### config.mk
export PLATFORM = ihp-sg13g2
export DESIGN_NAME = rgb_hue_sequencer_flat
export DESIGN_NICKNAME = d
export VERILOG_FILES = /design/src/rtl/rgb_hue_sequencer_if.sv /design/src/rtl/rgb_hue_sequencer.sv /design/src/flat_wrapper.sv
export SDC_FILE = /design/constraint.sdc
export NUM_CORES = 1
export LEC_CHECK = 0
export ABC_AREA = 0
export BUFFER_PORTS_ARGS = -buffer_cell sg13g2_buf_2
export CORE_MARGIN = 30
export CORE_UTILIZATION = 40
export CTS_BUF_LIST = sg13g2_buf_8
export DETAILED_ROUTE_END_ITERATION = 7
export HOLD_SLACK_MARGIN = 0.12
export PLACE_DENSITY = 0.61
export SYNTH_ARGS = -nofsm -noshare
export SYNTH_HDL_FRONTEND = slang
export SYNTH_SLANG_ARGS = --single-unit
### constraint.sdc
create_clock -name clk -period 11.6 [get_ports clk]
set_clock_uncertainty 0.1 [all_clocks]
set_input_delay 2.32 -clock clk [delete_from_list [all_inputs] [get_ports clk]]
set_output_delay 2.32 -clock clk [all_outputs]
set_load 0.005 [all_outputs]
### src/rtl/rgb_hue_sequencer_if.sv
// Control and LED bundle for the hue sequencer: controls flow master->slave and PWM/status flow back.
interface rgb_hue_sequencer_if #(
    parameter int PWM_BITS = 8
);
    logic                enable;
    logic                mode;
    logic                dir;
    logic [PWM_BITS-1:0] brightness;
    logic                red;
    logic                green;
    logic                blue;
    logic [2:0]          sector;
    logic                wrap;

    modport master (
        output enable, mode, dir, brightness,
        input  red, green, blue, sector, wrap
    );

    modport slave (
        input  enable, mode, dir, brightness,
        output red, green, blue, sector, wrap
    );
endinterface

### src/rtl/rgb_hue_sequencer.sv
// Six-sector hue wheel walker with hard-step or cross-fade colour and per-channel PWM.
// Duty registers reload only at the PWM period boundary, so each period is glitch-free.
module rgb_hue_sequencer #(
    parameter int PWM_BITS = 8,
    parameter int TICK_DIV = 46875
) (
    input logic                clk,
    input logic                reset,
    rgb_hue_sequencer_if.slave bus
);
    localparam int                  PRE_W    = (TICK_DIV > 1) ? $clog2(TICK_DIV) : 1;
    localparam int                  PROD_W   = 2 * PWM_BITS + 1;
    localparam logic [PWM_BITS-1:0] MAX      = {PWM_BITS{1'b1}};
    localparam logic [PRE_W-1:0]    PRE_LAST = PRE_W'(TICK_DIV - 1);

    logic [PRE_W-1:0]    presc_q, presc_d;
    logic [PWM_BITS-1:0] phase_q, phase_d;
    logic [2:0]          sector_q, sector_d;
    logic                wrap_q, wrap_d;
    logic [PWM_BITS-1:0] pwm_cnt_q;
    logic [PWM_BITS-1:0] duty_r_q, duty_g_q, duty_b_q;
    logic                red_q, green_q, blue_q;
    logic [PWM_BITS-1:0] lvl_r, lvl_g, lvl_b;
    logic [PWM_BITS-1:0] up, dn;
    logic                tick;

    // (level * (brightness+1)) >> PWM_BITS, so full brightness is transparent and zero is dark
    function automatic logic [PWM_BITS-1:0] scale(input logic [PWM_BITS-1:0] lvl,
                                                  input logic [PWM_BITS-1:0] br);
        logic [PROD_W-1:0] prod;
        prod = PROD_W'(lvl) * (PROD_W'(br) + PROD_W'(1));
        return PWM_BITS'(prod >> PWM_BITS);
    endfunction

    assign tick = bus.enable && (presc_q == PRE_LAST);

    always_comb begin
        presc_d  = presc_q;
        phase_d  = phase_q;
        sector_d = sector_q;
        wrap_d   = 1'b0;
        if (bus.enable) begin
            presc_d = tick ? '0 : presc_q + 1'b1;
        end
        if (tick) begin
            if (!bus.dir) begin
                if (phase_q == MAX) begin
                    phase_d = '0;
                    if (sector_q == 3'd5) begin
                        sector_d = 3'd0;
                        wrap_d   = 1'b1;
                    end else begin
                        sector_d = sector_q + 3'd1;
                    end
                end else begin
                    phase_d = phase_q + 1'b1;
                end
            end else begin
                if (phase_q == '0) begin
                    phase_d = MAX;
                    if (sector_q == 3'd0) begin
                        sector_d = 3'd5;
                        wrap_d   = 1'b1;
                    end else begin
                        sector_d = sector_q - 3'd1;
                    end
                end else begin
                    phase_d = phase_q - 1'b1;
                end
            end
        end
    end

    assign up = phase_q;
    assign dn = MAX - phase_q;

    always_comb begin
        lvl_r = '0;
        lvl_g = '0;
        lvl_b = '0;
        if (bus.mode) begin
            case (sector_q)
                3'd0:    begin lvl_r = MAX; lvl_g = up;  lvl_b = '0;  end
                3'd1:    begin lvl_r = dn;  lvl_g = MAX; lvl_b = '0;  end
                3'd2:    begin lvl_r = '0;  lvl_g = MAX; lvl_b = up;  end
                3'd3:    begin lvl_r = '0;  lvl_g = dn;  lvl_b = MAX; end
                3'd4:    begin lvl_r = up;  lvl_g = '0;  lvl_b = MAX; end
                3'd5:    begin lvl_r = MAX; lvl_g = '0;  lvl_b = dn;  end
                default: begin lvl_r = '0;  lvl_g = '0;  lvl_b = '0;  end
            endcase
        end else begin
            case (sector_q)
                3'd0:    begin lvl_r = MAX; lvl_g = '0;  lvl_b = '0;  end
                3'd1:    begin lvl_r = MAX; lvl_g = MAX; lvl_b = '0;  end
                3'd2:    begin lvl_r = '0;  lvl_g = MAX; lvl_b = '0;  end
                3'd3:    begin lvl_r = '0;  lvl_g = MAX; lvl_b = MAX; end
                3'd4:    begin lvl_r = '0;  lvl_g = '0;  lvl_b = MAX; end
                3'd5:    begin lvl_r = MAX; lvl_g = '0;  lvl_b = MAX; end
                default: begin lvl_r = '0;  lvl_g = '0;  lvl_b = '0;  end
            endcase
        end
    end

    always_ff @(posedge clk or negedge reset) begin
        if (!reset) begin
            presc_q   <= '0;
            phase_q   <= '0;
            sector_q  <= 3'd0;
            wrap_q    <= 1'b0;
            pwm_cnt_q <= '0;
            duty_r_q  <= '0;
            duty_g_q  <= '0;
            duty_b_q  <= '0;
            red_q     <= 1'b0;
            green_q   <= 1'b0;
            blue_q    <= 1'b0;
        end else begin
            presc_q   <= presc_d;
            phase_q   <= phase_d;
            sector_q  <= sector_d;
            wrap_q    <= wrap_d;
            pwm_cnt_q <= pwm_cnt_q + 1'b1;
            if (pwm_cnt_q == MAX) begin
                duty_r_q <= scale(lvl_r, bus.brightness);
                duty_g_q <= scale(lvl_g, bus.brightness);
                duty_b_q <= scale(lvl_b, bus.brightness);
            end
            red_q   <= (pwm_cnt_q < duty_r_q);
            green_q <= (pwm_cnt_q < duty_g_q);
            blue_q  <= (pwm_cnt_q < duty_b_q);
        end
    end

    assign bus.red    = red_q;
    assign bus.green  = green_q;
    assign bus.blue   = blue_q;
    assign bus.sector = sector_q;
    assign bus.wrap   = wrap_q;
endmodule

### src/flat_wrapper.sv
// flat-port wrapper written by rule: the top's interface ports become plain ports
module rgb_hue_sequencer_flat 
#(
    parameter int PWM_BITS = 8,
    parameter int TICK_DIV = 46875
)
  (clk, reset, bus_enable, bus_mode, bus_dir, bus_brightness, bus_red, bus_green, bus_blue, bus_sector, bus_wrap);
  rgb_hue_sequencer_if #(.PWM_BITS(PWM_BITS)) bus_i ();
  input logic clk;
  input logic reset;
  input wire logic [$bits(bus_i.enable)-1:0] bus_enable;
  input wire logic [$bits(bus_i.mode)-1:0] bus_mode;
  input wire logic [$bits(bus_i.dir)-1:0] bus_dir;
  input wire logic [$bits(bus_i.brightness)-1:0] bus_brightness;
  output wire logic [$bits(bus_i.red)-1:0] bus_red;
  output wire logic [$bits(bus_i.green)-1:0] bus_green;
  output wire logic [$bits(bus_i.blue)-1:0] bus_blue;
  output wire logic [$bits(bus_i.sector)-1:0] bus_sector;
  output wire logic [$bits(bus_i.wrap)-1:0] bus_wrap;
  assign bus_i.enable = bus_enable;
  assign bus_i.mode = bus_mode;
  assign bus_i.dir = bus_dir;
  assign bus_i.brightness = bus_brightness;
  assign bus_red = bus_i.red;
  assign bus_green = bus_i.green;
  assign bus_blue = bus_i.blue;
  assign bus_sector = bus_i.sector;
  assign bus_wrap = bus_i.wrap;
  rgb_hue_sequencer #(.PWM_BITS(PWM_BITS), .TICK_DIV(TICK_DIV)) u_core (.clk(clk), .reset(reset), .bus(bus_i));
endmodule
### ihp-sg13g2_excerpts/config.mk
# Excerpt of ihp-sg13g2/config.mk
# A value set with ?= is a default, which the design's own settings replace.
export DONT_USE_CELLS += \
sg13g2_lgcp_1 \
sg13g2_sighold \
sg13g2_slgcp_1 \
sg13g2_dfrbp_2
export MIN_ROUTING_LAYER    ?= Metal2
export MAX_ROUTING_LAYER    ?= Metal5
### ihp-sg13g2_excerpts/tech.lef
# Excerpt of ihp-sg13g2/lef/sg13g2_tech.lef
LAYER Metal2
  TYPE ROUTING ;
  DIRECTION VERTICAL ;
  PITCH 0.48 ;
  WIDTH 0.20 ;
END Metal2
LAYER Metal3
  TYPE ROUTING ;
  DIRECTION HORIZONTAL ;
  PITCH 0.42 ;
  WIDTH 0.20 ;
END Metal3
LAYER Metal4
  TYPE ROUTING ;
  DIRECTION VERTICAL ;
  PITCH 0.48 ;
  WIDTH 0.20 ;
END Metal4
LAYER Metal5
  TYPE ROUTING ;
  DIRECTION HORIZONTAL ;
  PITCH 0.42 ;
  WIDTH 0.20 ;
END Metal5
# Excerpt of ihp-sg13g2/lef/sg13g2_stdcell.lef
SITE CoreSite
  CLASS CORE ;
  SIZE 0.48 BY 3.78 ;
END CoreSite
### ihp-sg13g2_excerpts/setRC.tcl
# Excerpt of ihp-sg13g2/setRC.tcl
# Resistance in kohm and capacitance in pF, per um of wire. Final timing uses extracted values instead.
set_layer_rc -layer Metal2 -resistance 2.53519E-03 -capacitance 1.69121E-04
set_layer_rc -layer Metal3 -resistance 1.54329E-03 -capacitance 1.82832E-04
set_layer_rc -layer Metal4 -resistance 6.31424E-04 -capacitance 1.66454E-04
set_layer_rc -layer Metal5 -resistance 6.84051E-04 -capacitance 8.57431E-05
set_wire_rc -signal -resistance 2.07259E-03 -capacitance 1.73072E-04
set_wire_rc -clock -resistance 2.48603E-03 -capacitance 1.44812E-04
### ihp-sg13g2_excerpts/cells.lib
/* Parts of the Liberty data used for synthesis and timing (excerpt, values as in the source). It
   holds, for a selection of cell families, the type with the most total area after synthesis of run
   1. It also covers part of the worst setup path after synthesis of run 1. Some of that path's arcs
   have their delay table, with only the index points near the path's slews and loads. Where several
   tables fit an arc's edges, the slowest sets its delay; tables that set no delay on this path are
   left out. Further tables are examples, with their first few index points only. Everything else is
   left out. */
/* ihp-sg13g2/lib/sg13g2_stdcell_typ_1p20V_25C.lib */
library (sg13g2_stdcell_typ_1p20V_25C) {
  delay_model : table_lookup;
  capacitive_load_unit (1,pf);
  leakage_power_unit : "1pW";
  time_unit : "1ns";
  voltage_unit : "1V";
  input_threshold_pct_fall : 50;
  input_threshold_pct_rise : 50;
  nom_temperature : 25;
  nom_voltage : 1.2;
  output_threshold_pct_fall : 50;
  output_threshold_pct_rise : 50;
  slew_lower_threshold_pct_fall : 20;
  slew_lower_threshold_pct_rise : 20;
  slew_upper_threshold_pct_fall : 80;
  slew_upper_threshold_pct_rise : 80;
  operating_conditions (sg13g2_stdcell_typ_1p20V_25C) {
    process : 1;
    temperature : 25;
    voltage : 1.2;
  }
  power_lut_template (POWER_7x7ds1) {
    variable_1 : input_transition_time;
    variable_2 : total_output_net_capacitance;
  }
  lu_table_template (TIMING_DELAY_7x7ds1) {
    variable_1 : input_net_transition;
    variable_2 : total_output_net_capacitance;
  }
  power_lut_template (passive_POWER_7x1ds1) {
    variable_1 : input_transition_time;
  }
  cell (sg13g2_a21oi_2) {
    area : 14.5152;
    pin (Y) {
      direction : "output";
      function : "!((A1*A2)+B1)";
      timing () {
        related_pin : "A2";
        timing_sense : negative_unate;
        timing_type : combinational;
        cell_rise (TIMING_DELAY_7x7ds1) {
          index_1 ("0.0186, 0.0966");
          index_2 ("0.001, 0.0468, 0.078");
          values ( \
            "0.0509954, 0.185723, 0.276053", \
            "0.0785486, 0.218856, 0.309313" \
          );
        }
      }
    }
    pin (A1) {
      direction : "input";
      capacitance : 0.00581304;
    }
    pin (A2) {
      direction : "input";
      capacitance : 0.00608028;
    }
    pin (B1) {
      direction : "input";
      capacitance : 0.00564011;
    }
  }
  cell (sg13g2_buf_4) {
    area : 14.5152;
    pin (X) {
      direction : "output";
      function : "A";
      timing () {
        related_pin : "A";
        timing_sense : positive_unate;
        timing_type : combinational;
        cell_rise (TIMING_DELAY_7x7ds1) {
          index_1 ("0.0186, 0.0966");
          index_2 ("0.001, 0.0936, 0.156");
          values ( \
            "0.0708627, 0.146472, 0.190494", \
            "0.112562, 0.189354, 0.233147" \
          );
        }
      }
    }
    pin (A) {
      direction : "input";
      capacitance : 0.00370215;
    }
  }
  cell (sg13g2_dfrbpq_1) {
    area : 48.9888;
    cell_leakage_power : 510.516;
    pin (Q) {
      direction : "output";
      function : "IQ";
    }
    pin (CLK) {
      direction : "input";
      capacitance : 0.00276968;
      internal_power () {
        rise_power (passive_POWER_7x1ds1) {
          index_1 ("0.0186, 0.0966");
          values ( \
            "0.0110468, 0.0106605" \
          );
        }
      }
    }
    pin (D) {
      direction : "input";
      capacitance : 0.00141962;
    }
    pin (RESET_B) {
      direction : "input";
      capacitance : 0.00508666;
    }
    ff (IQ,IQN) {
      clear : "RESET_B'";
      clocked_on : "CLK";
      next_state : "D";
    }
  }
  cell (sg13g2_nand2_1) {
    area : 7.2576;
    cell_leakage_power : 81.2456;
    pin (Y) {
      direction : "output";
      function : "!(A*B)";
    }
    pin (A) {
      direction : "input";
      capacitance : 0.00288593;
    }
    pin (B) {
      direction : "input";
      capacitance : 0.00297812;
    }
  }
  cell (sg13g2_nor3_2) {
    area : 16.3296;
    pin (Y) {
      direction : "output";
      function : "!(A+B+C)";
      timing () {
        related_pin : "A";
        timing_sense : negative_unate;
        timing_type : combinational;
        cell_rise (TIMING_DELAY_7x7ds1) {
          index_1 ("0.0966, 0.174");
          index_2 ("0.001, 0.0468");
          values ( \
            "0.0948904, 0.301871", \
            "0.109775, 0.323608" \
          );
        }
      }
    }
    pin (A) {
      direction : "input";
      capacitance : 0.00575969;
    }
    pin (B) {
      direction : "input";
      capacitance : 0.0057518;
    }
    pin (C) {
      direction : "input";
      capacitance : 0.00557185;
    }
  }
  cell (sg13g2_xnor2_1) {
    area : 14.5152;
    cell_leakage_power : 194.767;
    pin (Y) {
      direction : "output";
      function : "!(A^B)";
      timing () {
        related_pin : "B";
        timing_sense : positive_unate;
        timing_type : combinational;
        when : "A";
        cell_rise (TIMING_DELAY_7x7ds1) {
          index_1 ("0.0186, 0.0966");
          index_2 ("0.001, 0.0234");
          values ( \
            "0.0680719, 0.134896", \
            "0.100331, 0.168662" \
          );
        }
      }
      internal_power () {
        related_pin : "B";
        rise_power (POWER_7x7ds1) {
          index_1 ("0.0186, 0.0966, 0.174");
          index_2 ("0.001, 0.0234, 0.039");
          values ( \
            "0.00795466, 0.0079216, 0.00774113", \
            "0.00761747, 0.00777512, 0.00773681", \
            "0.00762305, 0.00778906, 0.00773407" \
          );
        }
      }
    }
    pin (A) {
      direction : "input";
      capacitance : 0.00562179;
    }
    pin (B) {
      direction : "input";
      capacitance : 0.00508831;
    }
  }
}
# Use of the excerpt's cells after synthesis of run 1
synth_cell_usage:
  columns: ["cell", "n", "total_area_um2"]
  rows:
  - ["dfrbpq_1", 63, 3086.3]
  - ["xnor2_1", 185, 2685.3]
  - ["nand2_1", 238, 1727.3]
  - ["buf_4", 52, 754.8]
  - ["a21oi_2", 9, 130.6]
  - ["nor3_2", 7, 114.3]
  - ["types not in the excerpt (33)", 1483, 14753.0]
  - ["all cells", 2037, 23251.7]

# Worst setup path after synthesis of run 1, arc by arc
# No wires, ideal clock.
synth_path_start:
  path_type: "in2reg"
  input_arrival_ns: 2.3200
synth_arcs:
  columns: ["cell", "pins", "edge_in_out", "in_slew_ns", "load_cap_pF", "arc_delay_ns"]
  rows:
  - ["buf_8", "A -> X", "rise -> rise", 0.0000, 0.0201, 0.0543]
  - ["and4_1", "D -> X", "rise -> rise", 0.0227, 0.0087, 0.1696]
  - ["buf_8", "A -> X", "rise -> rise", 0.0605, 0.0315, 0.0882]
  - ["nand3_1", "C -> Y", "rise -> fall", 0.0309, 0.0026, 0.0708]
  - ["buf_2", "A -> X", "fall -> fall", 0.0504, 0.0114, 0.0899]
  - ["buf_8", "A -> X", "fall -> fall", 0.0317, 0.0321, 0.0803]
  - ["a221oi_1", "B2 -> Y", "fall -> rise", 0.0279, 0.0116, 0.2050]
  - ["xnor2_1", "A -> Y", "rise -> rise", 0.2119, 0.0051, 0.1455]
  - ["xnor2_1", "B -> Y", "rise -> rise", 0.0919, 0.0039, 0.1071]
  - ["buf_4", "A -> X", "rise -> rise", 0.0734, 0.0277, 0.1222]
  - ["nand2b_1", "A_N -> Y", "rise -> rise", 0.0464, 0.0029, 0.0696]
  - ["mux2_1", "A1 -> X", "rise -> rise", 0.0374, 0.0039, 0.0913]
  - ["[2 not listed]", null, null, null, null, null]
  - ["or4_1", "B -> X", "fall -> fall", 0.0688, 0.0036, 0.2083]
  - ["buf_4", "A -> X", "fall -> fall", 0.0442, 0.0108, 0.0816]
  - ["nand3b_1", "C -> Y", "fall -> rise", 0.0244, 0.0031, 0.0400]
  - ["nand4_1", "D -> Y", "rise -> fall", 0.0520, 0.0064, 0.1368]
  - ["o21ai_1", "A1 -> Y", "fall -> rise", 0.1094, 0.0059, 0.1338]
  - ["a221oi_1", "C1 -> Y", "rise -> fall", 0.1006, 0.0058, 0.0669]
  - ["nor3_2", "A -> Y", "fall -> rise", 0.0987, 0.0173, 0.1690]
  - ["o21ai_1", "A1 -> Y", "rise -> fall", 0.1514, 0.0060, 0.1101]
  - ["a21oi_2", "A2 -> Y", "fall -> rise", 0.0688, 0.0058, 0.0832]
  - ["a21oi_2", "B1 -> Y", "rise -> fall", 0.0553, 0.0085, 0.0401]
  - ["xnor2_1", "A -> Y", "fall -> fall", 0.0665, 0.0032, 0.1023]
  - ["o21ai_1", "A2 -> Y", "fall -> rise", 0.0435, 0.0014, 0.0708]
synth_capture:
  arrival_ns: 5.0312
  required_ns: 11.3717
  setup_slack_ns: 6.3405

==> metrics.md, run 1 <==
| Metric | Value |
|---|---|
| Status | complete, but fails checks |
| Failing checks | fanout limit |
| Final ANT Viol Nets | 0 |
| CTS tree | done |
| CORE AREA | 0.0573 mm² |
| Final hold vios | 0 |
| Clk pin slew, worst setup/hold paths | 0.03 ns |
| Standard-cell rows | 63 |
| Post-DR wirelength/cell | 26.9 µm |
| Die ar. | 0.0907 mm² |
| Fillers | approximately 3.8k |
| R2R Path End | u_core.duty_g_q[6] |
| Synth warn | 1 |
| # setup viols final | 0 |
| Fin util | 38.5% |
| Total I/O pin count | 20 |
| Top-count cell post-synth | nand2_1 |
| Final hold slack | roughly 0.18 ns |
| GRT Total Usage | under 10% |
| VDD IR max | a little under 0.5 mV |
| RSZ-0062 raised after global routing | false |
| CP required | 11.60 ns |
| Die H | 301 µm |
| Yosys cell types | 39 |
| Comb power frac | 38.2% |
| Synthesis-to-finish area growth | -5.06% |
| Drt initial violations | around 950 |
| Drt via density | between 6 and 7 |
| Post-Route WL | ~53000 µm |
| Hold depth | 2 |
| Leak | roughly 2300 nW |
| Worst-Skew Late Latency | between 0.2 and 0.25 ns |
| R2R setup slack | ~7.3 ns |
| Ys flop type | dfrbpq_1 |
| Hold Startpoint | u_core.duty_b_q[0] |
| Slew HR | 73.4% |
| Max-fanout violation count | 1 |
| Synth area leader | dfrbpq_1 |
| NetSw | roughly 0.26 mW |
| Syn Nets | just over 2k |
| CTS max path bufs | 2 |
| CP cell instances | buf_2 > nand4_1 > o21ai_1 > a221oi_1 > xnor2_1 > xnor2_1 > nand3_1 > nand3_1 > nand4_1 > mux2_1 > a221oi_1 > nand3_1 > nand2_2 > a221oi_1 > nor3_2 > o21ai_1 > a21oi_2 > a21oi_2 > xnor2_1 > o21ai_1 |
| Top cells by count, synth | nand2_1, nor2_1, o21ai_1 |
| F_max | approximately 160 MHz |
| Pwr Density | between 30 and 40 mW/mm² |
| Switching share of power | 32.6% |
| Synth top area cells | dfrbpq_1, xnor2_1, nand2_1 |
| Crit Path Max Fanout | 8 |
| Final net count | roughly 2k |
| Top delay family on crit path | compound AO/OA/AOI/OAI gates |
| Share of Yosys cell area claimed by the top area cell type | a little over an eighth |
| Root Buffer | buf_8 |
| Tot Pwr | between 0.7 and 0.8 mW |
| WP buf/inv | 1 |
| N_diodes | 0 |
| Slew @ Worst Pin | between 0.6 and 0.7 ns |
| Final Wtd Congestion | 0.523 |
| Maxcap violations | 0 |
| Register share of total power | between 30% and 40% |
| Post-route setup slack | ~5.4 ns |
| Startpoint Class | input pin |
| Final Max Slew Viols | 0 |
| Register area | slightly above 0.003 mm² |
| CTS Sinks | 63 |
| Initial antenna violation count | 0 |
| Sequential share of the synthesized area | approximately an eighth |
| Reg2reg start | u_core.bus.sector[0] |
| Type of the worst setup path | in -> reg |
| Footprint of the multi-input gates | 0.0172 mm² |
| Global-route wire length before repair | approximately 82000 µm |
| Register-to-Register Path Depth | 22 |
| Share of layout cells above drive strength 1 | ~4.2% |
| Final setup TNS | 0 ns |
| Critical Path End Type | register |
| H-Tree Depth | 4 |
| Drt drc | 0 |
| Tcrit/Tclk final | between 50 and 60% |
| Hold buffers post-CTS | 0 |
| Tap Count | 0 |
| Tmin final | between 6 and 7 ns |
| Overflow after GRT | 0 |
| # resized after CTS | 0 |
| Syn avg cell area | about 11 µm² |
| Clock power frac | between 20 and 25% |
| Die width | between 300 and 400 µm |
| Pre-CTS setup slack | between 5 and 6 ns |
| Setup Buffers After CTS | 0 |
| Crit path DAT | between 6 and 7 ns |
| Vias in the first global route | about 13k |
| Critical Path Max Stage Delay | 0.54 ns |
| Hold Crit Endpoint | u_core.duty_b_q[0] |
| #FFs+latches synth | 63 |
| Slowest CP cell | o21ai_1 |
| Int Pwr | 0.532 mW |
| Synthesized instance count | between 2k and 2.5k |
| Via count | about 14k |
| IO buf count | 19 |
| Router iterations before antenna repair | 5 |
| Synthesized cell area | 0.0233 mm² |
| Total CTS buffers | 17 |
| Initial Utilization | 40.6% |
| Largest net degree at the start of global routing | 17 |
| DPL Wire Length | between 40000 and 50000 µm |
| Hold Crit Class | reg -> reg |
[worst max path at each step]
stage / end / startpoint / slack, ns / cells past startpoint
after floorplan: u_core.duty_g_q[6] / bus_brightness[3] / 6.34 / 26
after global placement: u_core.duty_g_q[6] / bus_brightness[2] / 5.34 / 20
after detailed placement: u_core.duty_g_q[6] / bus_brightness[2] / 5.24 / 20
after CTS: u_core.duty_g_q[6] / bus_brightness[2] / 5.49 / 20
after global routing: u_core.duty_g_q[6] / bus_brightness[2] / 5.04 / 20
final: u_core.duty_g_q[6] / bus_brightness[2] / 5.45 / 20
[worst min-delay path: stages, from the launching register on]
cell and delay, ns:
dfrbpq_1 0.17, nand2_1 0.04, o21ai_1 0.04
[cells by family after synthesis]
kind of cell	share of synthesized area [%]
AO/OA/AOI/OAI	22.5
multiplexers	2.97
buffers and inverters	12.7
AND/OR/NAND/NOR	33.2
flip-flops	13.3
XOR/XNOR	15.4
[stage by stage]
stage	std cells	cell area, µm²
floorplan	2037	23300
global placement	1936	21700
detailed placement	1936	21700
CTS	1954	22100
global route	1954	22100
finish	1954	22100
[layout by cell type (no fill, tap or decap), types with 14 or more instances in the layout]
| master | instances |
|---|---|
| a22oi_1 | 44 |
| nand4_1 | 29 |
| nor2b_1 | 33 |
| xor2_1 | 61 |
| buf_2 | 19 |
| nand3_1 | 87 |
| nand2_1 | 238 |
| nand2_2 | 14 |
| nor3_1 | 55 |
| and3_1 | 17 |
| buf_1 | 125 |
| inv_1 | 50 |
| xnor2_1 | 185 |
| nor2_1 | 211 |
| a221oi_1 | 54 |
| and2_1 | 40 |
| mux2_1 | 38 |
| o21ai_1 | 189 |
| a21oi_1 | 147 |
| nand2b_1 | 40 |
| a21o_1 | 61 |
| buf_8 | 17 |
| or2_1 | 39 |
| nor4_1 | 20 |
| dfrbpq_1 | 63 |
[state kept, by name, summed over array words and instances (netlist names)]
name / flops
u_core.presc_q: 16
u_core.duty_b_q: 8
u_core.duty_g_q: 8
u_core.duty_r_q: 8
u_core.phase_q: 8
u_core.pwm_cnt_q: 8
u_core.bus.sector: 3
u_core.bus.blue: 1
u_core.bus.green: 1
u_core.bus.red: 1
u_core.bus.wrap: 1
[layer usage]
metal   wire, µm  vias up  global-route usage, %
Metal2     26000     6263                   18.4
Metal5        95        -                      0
Metal4      3270        8                  0.374
Metal1         -     6785                      -
Metal3     23300      526                   12.0
[final cells by class]
type                            instances  share of cell area [%]
Clock buffer                           17                    1.82
Multi-Input combinational cell       1676                    77.9
Clock inverter                          1                  0.0247
Inverter                               53                    1.36
Timing Repair Buffer                  144                    4.89
Sequential cell                        63                    14.0
[power groups by stage]
stage	Combinational (mW)	Clock, mW	Sequential (mW)
after floorplan	0.262	0	0.311
after global routing	0.336	0.190	0.314
after CTS	0.301	0.181	0.313
final	0.303	0.177	0.313
after detailed placement	0.300	0	0.316
after global placement	0.293	0	0.315
(Power assumes the default switching activity.)
==> run 2: changes to the inputs <==
- PLACE_DENSITY: 0.61 -> 0.63
- clock period: 11.6 -> 5.23 ns (I/O delays scaled with it)
==> metrics.md, run 2 (same netlist as run 1, synthesis figures left out) <==
| Metric | Value |
|---|---|
| Status | complete, but fails checks (unchanged) |
| Failing checks | fanout limit (unchanged) |
| Final hold vios | 0 (unchanged) |
| Pwr Density | 79.7 mW/mm² (was 35.9 mW/mm²) |
| Crit path DAT | 4.68 ns (was 6.15 ns) |
| Fillers | 3820 (was 3834) |
| RSZ-0062 raised after global routing | false (unchanged) |
| Startpoint Class | input pin (unchanged) |
| Initial antenna violation count | 0 (unchanged) |
| Worst-Skew Late Latency | 0.23 ns (was 0.24 ns) |
| CTS Sinks | 63 (unchanged) |
| Tmin final | 4.66 ns |
| Overflow after GRT | 0 (unchanged) |
| Share of layout cells above drive strength 1 | 4.24% (was 4.25%) |
| GRT Total Usage | 7.53% (about the same) |
| CP cell instances | buf_2 > buf_1 > nand3_1 > xnor2_1 > buf_1 > nand4_1 > a21oi_1 > xnor2_1 > nand3_1 > nand3_1 > nand4_1 > mux2_1 > a221oi_1 > nand3_1 > nand2_2 > a221oi_1 > nor3_2 > o21ai_1 > a21oi_2 > a21oi_2 > xnor2_1 > o21ai_1 (was buf_2 > nand4_1 > o21ai_1 > a221oi_1 > xnor2_1 > xnor2_1 > nand3_1 > nand3_1 > nand4_1 > mux2_1 > a221oi_1 > nand3_1 > nand2_2 > a221oi_1 > nor3_2 > o21ai_1 > a21oi_2 > a21oi_2 > xnor2_1 > o21ai_1) |
| Synthesis-to-finish area growth | -4.21% (was -5.06%) |
| Clk pin slew, worst setup/hold paths | 0.03 ns (about the same) |
| Root Buffer | buf_8 (unchanged) |
| Reg with most FFs | u_core.presc_q (unchanged) |
| Hold Crit Class | reg -> reg (unchanged) |
| Max reg flops | 16 (unchanged) |
| Final ANT Viol Nets | 0 (unchanged) |
| # setup viols final | 0 (unchanged) |
| Tcrit/Tclk final | about 89% |
| Drt initial violations | 918 (was 948) |
| Via count | 13.6k (about the same) |
| Most frequent cells in the layout | nand2_1, nor2_1, o21ai_1, xnor2_1, buf_1 (was nand2_1, nor2_1, o21ai_1, xnor2_1, a21oi_1) |
| Slew HR | 75.9% (was 73.4%) |
| WP buf/inv | 3 (was 1) |
| Critical Path End Type | register (unchanged) |
| Router iterations before antenna repair | 5 (unchanged) |
| Tap Count | 0 (unchanged) |
| Die ar. | 0.0907 mm² (unchanged) |
| Final hold slack | 0.186 ns (was 0.180 ns) |
| H-Tree Depth | 4 (unchanged) |
| Final Wtd Congestion | 0.516 (was 0.523) |
| Total CTS buffers | 17 (unchanged) |
| # resized after CTS | 0 (unchanged) |
| CORE AREA | 0.0573 mm² (unchanged) |
| Total I/O pin count | 20 (unchanged) |
| Critical Path Max Stage Delay | 0.38 ns (was 0.54 ns) |
| Routing usage on Metal3 | 12.0% (about the same) |
| Largest net degree at the start of global routing | 17 (unchanged) |
| Drt via density | 6.89 (was 6.95) |
| Die width | 301 µm (unchanged) |
| Commonest non-fill, non-tap cell in the layout | nand2_1 (unchanged) |
| GR Layer Usage Metal2 | 18.5% (was 18.4%) |
| Initial Utilization | 40.6% (unchanged) |
| Slew @ Worst Pin | 0.605 ns (was 0.668 ns) |
| GR Layer Usage Metal4 | 0.341% (was 0.374%) |
| Max-fanout violation count | 1 (unchanged) |
| Final Cell Area | 0.0223 mm² (was 0.0221 mm²) |
| VDD IR max | 1.52 mV (was 0.484 mV) |
| Global-route wire length before repair | 82200 µm (was 82100 µm) |
| CTS tree | done (unchanged) |
| F_max | about 210 MHz |
| Leak | 2250 nW (was 2260 nW) |
| Crit Path Max Fanout | 7 (was 8) |
| Final net count | 1995 (was 1968) |
| CTS max path bufs | 2 (unchanged) |
| DPL Wire Length | 42900 µm (was 43100 µm) |
| Die H | 301 µm (unchanged) |
| Post-Route WL | 52200 µm (was 52700 µm) |
| Post-DR wirelength/cell | 26.3 µm (was 26.9 µm) |
| Drt drc | 0 (unchanged) |
| Maxcap violations | 0 (unchanged) |
| Final setup TNS | 0 ns (unchanged) |
| IO buf count | 19 (unchanged) |
| Fin util | 38.9% (was 38.5%) |
| Standard-cell rows | 63 (unchanged) |
| Setup Buffers After CTS | 0 (unchanged) |
| Type of the worst setup path | in -> reg (unchanged) |
| CP most frequent cell | nand3_1 |
| Hold buffers post-CTS | 0 (unchanged) |
| Placed cell area | 0.0219 mm² (was 0.0217 mm²) |
| N_diodes | 0 (unchanged) |
| Top delay family on crit path | simple AND/OR/NAND/NOR gates (was compound AO/OA/AOI/OAI gates) |
| Global route hottest layer | Metal2 (unchanged) |
| CP required | 5.24 ns (was 11.60 ns) |
| Slowest CP cell | a221oi_1 (was o21ai_1) |
| Final Max Slew Viols | 0 (unchanged) |
| Vias in the first global route | 12.9k (was 12.7k) |
-- run 2: changes by cell type in the layout (fill, tap and decap cells not counted) --
cell / before / now
buf_1: 125 / 151
buf_2: 19 / 20
-- run 2: worst paths after layout --
path	from	endpoint	slack, ns	cells after the start
max in group asynchronous	reset	u_core.duty_b_q[2]	3.31	4
hold / removal	u_core.duty_b_q[0]	u_core.duty_b_q[0]	0.19	2
setup / recovery	bus_brightness[0]	u_core.duty_g_q[6]	0.57	22
min in group asynchronous	reset	u_core.presc_q[0]	0.95	1
setup reg to reg	u_core.bus.sector[2]	u_core.duty_g_q[6]	1.07	21
hold reg to reg	u_core.duty_b_q[0]	u_core.duty_b_q[0]	0.19	2
-- run 2: layout make-up --
class	instances	area, µm²	share of cell area [%]
clock buffers	17	401	1.80
repair buffers	171	1280	5.73
clock inverters	1	5.44	0.0244
multi-input cells	1676	17200	77.2
flip-flops and latches	63	3090	13.9
inverters	53	299	1.34
-- run 2: per-layer routing --
metal   vias up  routed length [µm]
Metal5        -                  49
Metal2     6213               25300
Metal1     6840                   -
Metal3      583               23100
Metal4        8                3660
-- run 2: per-stage QoR --
stage | setup WS, ns | total power, mW | instances
after floorplan | 1.24 | 1.27 | 2037
after global placement | 0.529 | 1.35 | 1963
after detailed placement | 0.392 | 1.38 | 1963
after CTS | 0.647 | 1.78 | 1981
after global routing | 0.341 | 1.88 | 1981
final | 0.566 | 1.78 | 1981
-- run 2: worst reg2reg max path: cells and delay by family, from the launching register on --
| family | cells | stage delay (ns) |
|---|---|---|
| buf+inv | 3 | 0.56 |
| xor+xnor | 2 | 0.33 |
| compound gates | 8 | 1.36 |
| simple gates | 7 | 1.33 |
| mux | 1 | 0.14 |
| flops | 1 | 0.23 |
-- run 2: report_power, final --
group	switching (mW)	internal, mW	total [mW]
sequential	0.0207	0.674	0.695
combinational	0.410	0.272	0.682
clock	0.160	0.237	0.399
==> run 3: changes to the inputs <==
- CAP_MARGIN: default -> 10
- PLACE_DENSITY: 0.63 -> 0.61
- clock period: 5.23 -> 4.7 ns (I/O delays scaled with it)
==> metrics.md, run 3 (same netlist as run 1, synthesis figures left out) <==
| Metric | Value |
|---|---|
| Most frequent cells in the layout | nand2_1, nor2_1, o21ai_1, xnor2_1, buf_1 (unchanged) |
| Die ar. | 0.0907 mm² (unchanged) |
| Clk pin slew, worst setup/hold paths | 0.03 ns (about the same) |
| Post-DR wirelength/cell | 26.6 µm (was 26.3 µm) |
| VDD IR max | 3.24 mV (was 1.52 mV) |
| DPL Wire Length | 43700 µm (was 42900 µm) |
| CTS max path bufs | 2 (unchanged) |
| DRT Metal2 WL | 25800 µm (was 25300 µm) |
| Share of layout cells above drive strength 1 | 4.69% (was 4.24%) |
| Overflow after GRT | 0 (unchanged) |
| Pwr Density | 88.2 mW/mm² (was 79.7 mW/mm²) |
| Total I/O pin count | 20 (unchanged) |
| Synthesis-to-finish area growth | -3.36% (was -4.21%) |
| Final ANT Viol Nets | 0 (unchanged) |
| CTS tree | done (unchanged) |
| GRT Total Usage | 7.63% (was 7.53%) |
| Final hold vios | 0 (unchanged) |
| Final Wtd Congestion | 0.503 (was 0.516) |
| Final Max Slew Viols | 0 (unchanged) |
| Top delay family on crit path | compound AO/OA/AOI/OAI gates (was simple AND/OR/NAND/NOR gates) |
| CORE AREA | 0.0573 mm² (unchanged) |
| N_diodes | 0 (unchanged) |
| Via count | 13.7k (was 13.6k) |
| Crit path DAT | 4.38 ns (was 4.68 ns) |
| # setup viols final | 0 (unchanged) |
| Maxcap violations | 0 (unchanged) |
| R2R setup slack | 0.63 ns (was 1.07 ns) |
| Critical Path Max Stage Delay | 0.42 ns (was 0.38 ns) |
| Total CTS buffers | 17 (unchanged) |
| Router iterations before antenna repair | 5 (unchanged) |
| Hold buffers post-CTS | 0 (unchanged) |
| Standard-cell rows | 63 (unchanged) |
| CP required | 4.69 ns (was 5.24 ns) |
| Slew HR | 78.2% (was 75.9%) |
| Final setup TNS | 0 ns (unchanged) |
| Die H | 301 µm (unchanged) |
| Leak | 2240 nW (was 2250 nW) |
| CTS Sinks | 63 (unchanged) |
| Initial Utilization | 40.6% (unchanged) |
| Metal4 WL post-DR | 3620 µm (was 3660 µm) |
| Finished Layout Cells | 2003 (was 1981) |
| Vias in the first global route | 12.9k (unchanged) |
| WP buf/inv | 2 (was 3) |
| # resized after CTS | 0 (unchanged) |
| Worst-Skew Late Latency | 0.24 ns (was 0.23 ns) |
| Slowest CP cell | o21ai_1 (was a221oi_1) |
| Slew @ Worst Pin | 0.547 ns (was 0.605 ns) |
| Status | complete, but fails checks (unchanged) |
| Tap Count | 0 (unchanged) |
| Startpoint Class | input pin (unchanged) |
| CP most frequent cell | xnor2_1 (was nand3_1) |
| Tcrit/Tclk final | 93.4% |
| Hold Crit Class | reg -> reg (unchanged) |
| Drt initial violations | 848 (was 918) |
| Commonest non-fill, non-tap cell in the layout | nand2_1 (unchanged) |
| H-Tree Depth | 4 (unchanged) |
| Placed insts | 1982 (was 1963) |
| Final net count | 2017 (was 1995) |
| Crit Path Max Fanout | 7 (unchanged) |
| Root Buffer | buf_8 (unchanged) |
| Reg with most FFs | u_core.presc_q (unchanged) |
| CP cell instances | buf_2 > nand4_1 > o21ai_1 > buf_1 > a21oi_1 > xnor2_1 > nand3_1 > a22oi_1 > o21ai_1 > xnor2_1 > xnor2_1 > a21o_1 > nand4_1 > nand3_1 > a221oi_1 > and4_1 > nand3_1 > and4_1 > nand2_2 > xnor2_1 > o21ai_1 (was buf_2 > buf_1 > nand3_1 > xnor2_1 > buf_1 > nand4_1 > a21oi_1 > xnor2_1 > nand3_1 > nand3_1 > nand4_1 > mux2_1 > a221oi_1 > nand3_1 > nand2_2 > a221oi_1 > nor3_2 > o21ai_1 > a21oi_2 > a21oi_2 > xnor2_1 > o21ai_1) |
| Drt drc | 0 (unchanged) |
| RSZ-0062 raised after global routing | false (unchanged) |
| Tmin final | 4.39 ns |
| Type of the worst setup path | in -> reg (unchanged) |
| DR WL Metal3 | 23900 µm (was 23100 µm) |
| IO buf count | 19 (unchanged) |
| Global-route wire length before repair | 83400 µm (was 82200 µm) |
| F_max | roughly 230 MHz |
| Max-fanout violation count | 1 (unchanged) |
| Initial antenna violation count | 0 (unchanged) |
| Failing checks | fanout limit (unchanged) |
| Max reg flops | 16 (unchanged) |
| Post-Route WL | 53400 µm (was 52200 µm) |
| Critical Path End Type | register (unchanged) |
| Die width | 301 µm (unchanged) |
| Largest net degree at the start of global routing | 17 (unchanged) |
| Drt via density | 6.84 (was 6.89) |
## run 3: cell count changes in the layout (fill, tap and decap cells not counted)
cell | before | now
buf_1 | 151 | 163
buf_4 | 0 | 1
buf_2 | 20 | 28
buf_8 | 17 | 18
## run 3: final timing paths
check / startpoint / to / cells after the start
max: bus_brightness[2] / u_core.duty_b_q[6] / 21
min: u_core.duty_b_q[6] / u_core.duty_b_q[6] / 2
max reg2reg: u_core.bus.sector[0] / u_core.duty_b_q[6] / 24
min reg2reg: u_core.duty_b_q[6] / u_core.duty_b_q[6] / 2
max in group asynchronous: reset / u_core.duty_g_q[1] / 4
min in group asynchronous: reset / u_core.phase_q[1] / 1
## run 3: timing repair
item | 4_1_cts | 5_1_grt
hold endpoints to repair | 0 | 0
setup buffers | 0 | 3
setup endpoints to repair | 0 | 6
## run 3: per-layer routing
layer	part of all wire, %	GRT usage (%)	up-vias
Metal1	-	-	6880
Metal2	48	18.5	6248
Metal4	6.8	0.360	8
Metal3	45	12.3	569
Metal5	0.054	0	-
## run 3: through the flow
step,hold slack [ns],cell area [µm²],power (mW),setup WS [ns],util (%)
6_report,0.189,22500,1.98,0.310,39.2
5_1_grt,0.205,22500,2.11,0.00193,39.2
4_1_cts,0.186,22400,1.99,0.254,39.2
3_5_place_dp,0.177,22000,1.53,0.00727,38.5
3_3_place_gp,0.172,22000,1.51,0.143,38.5
2_1_floorplan,0.160,23300,1.41,0.820,-
## run 3: layout make-up
cell class / count / area (µm²)
fillers: 3861 / 34800
multi-input cells: 1676 / 17200
flip-flops and latches: 63 / 3090
repair buffers: 193 / 1480
clock buffers: 17 / 401
inverters: 53 / 299
clock inverters: 1 / 5.44
## run 3: power by group
part	switching, mW	total [mW]	internal [mW]
clock	0.180	0.446	0.263
sequential	0.0233	0.774	0.750
combinational	0.456	0.763	0.307
total	0.659	1.98	1.32
## run 3: tightest hold or removal path, stage by stage, from the launching register on
cell	delay (ns)
dfrbpq_1	0.17
nand2_1	0.04
o21ai_1	0.04
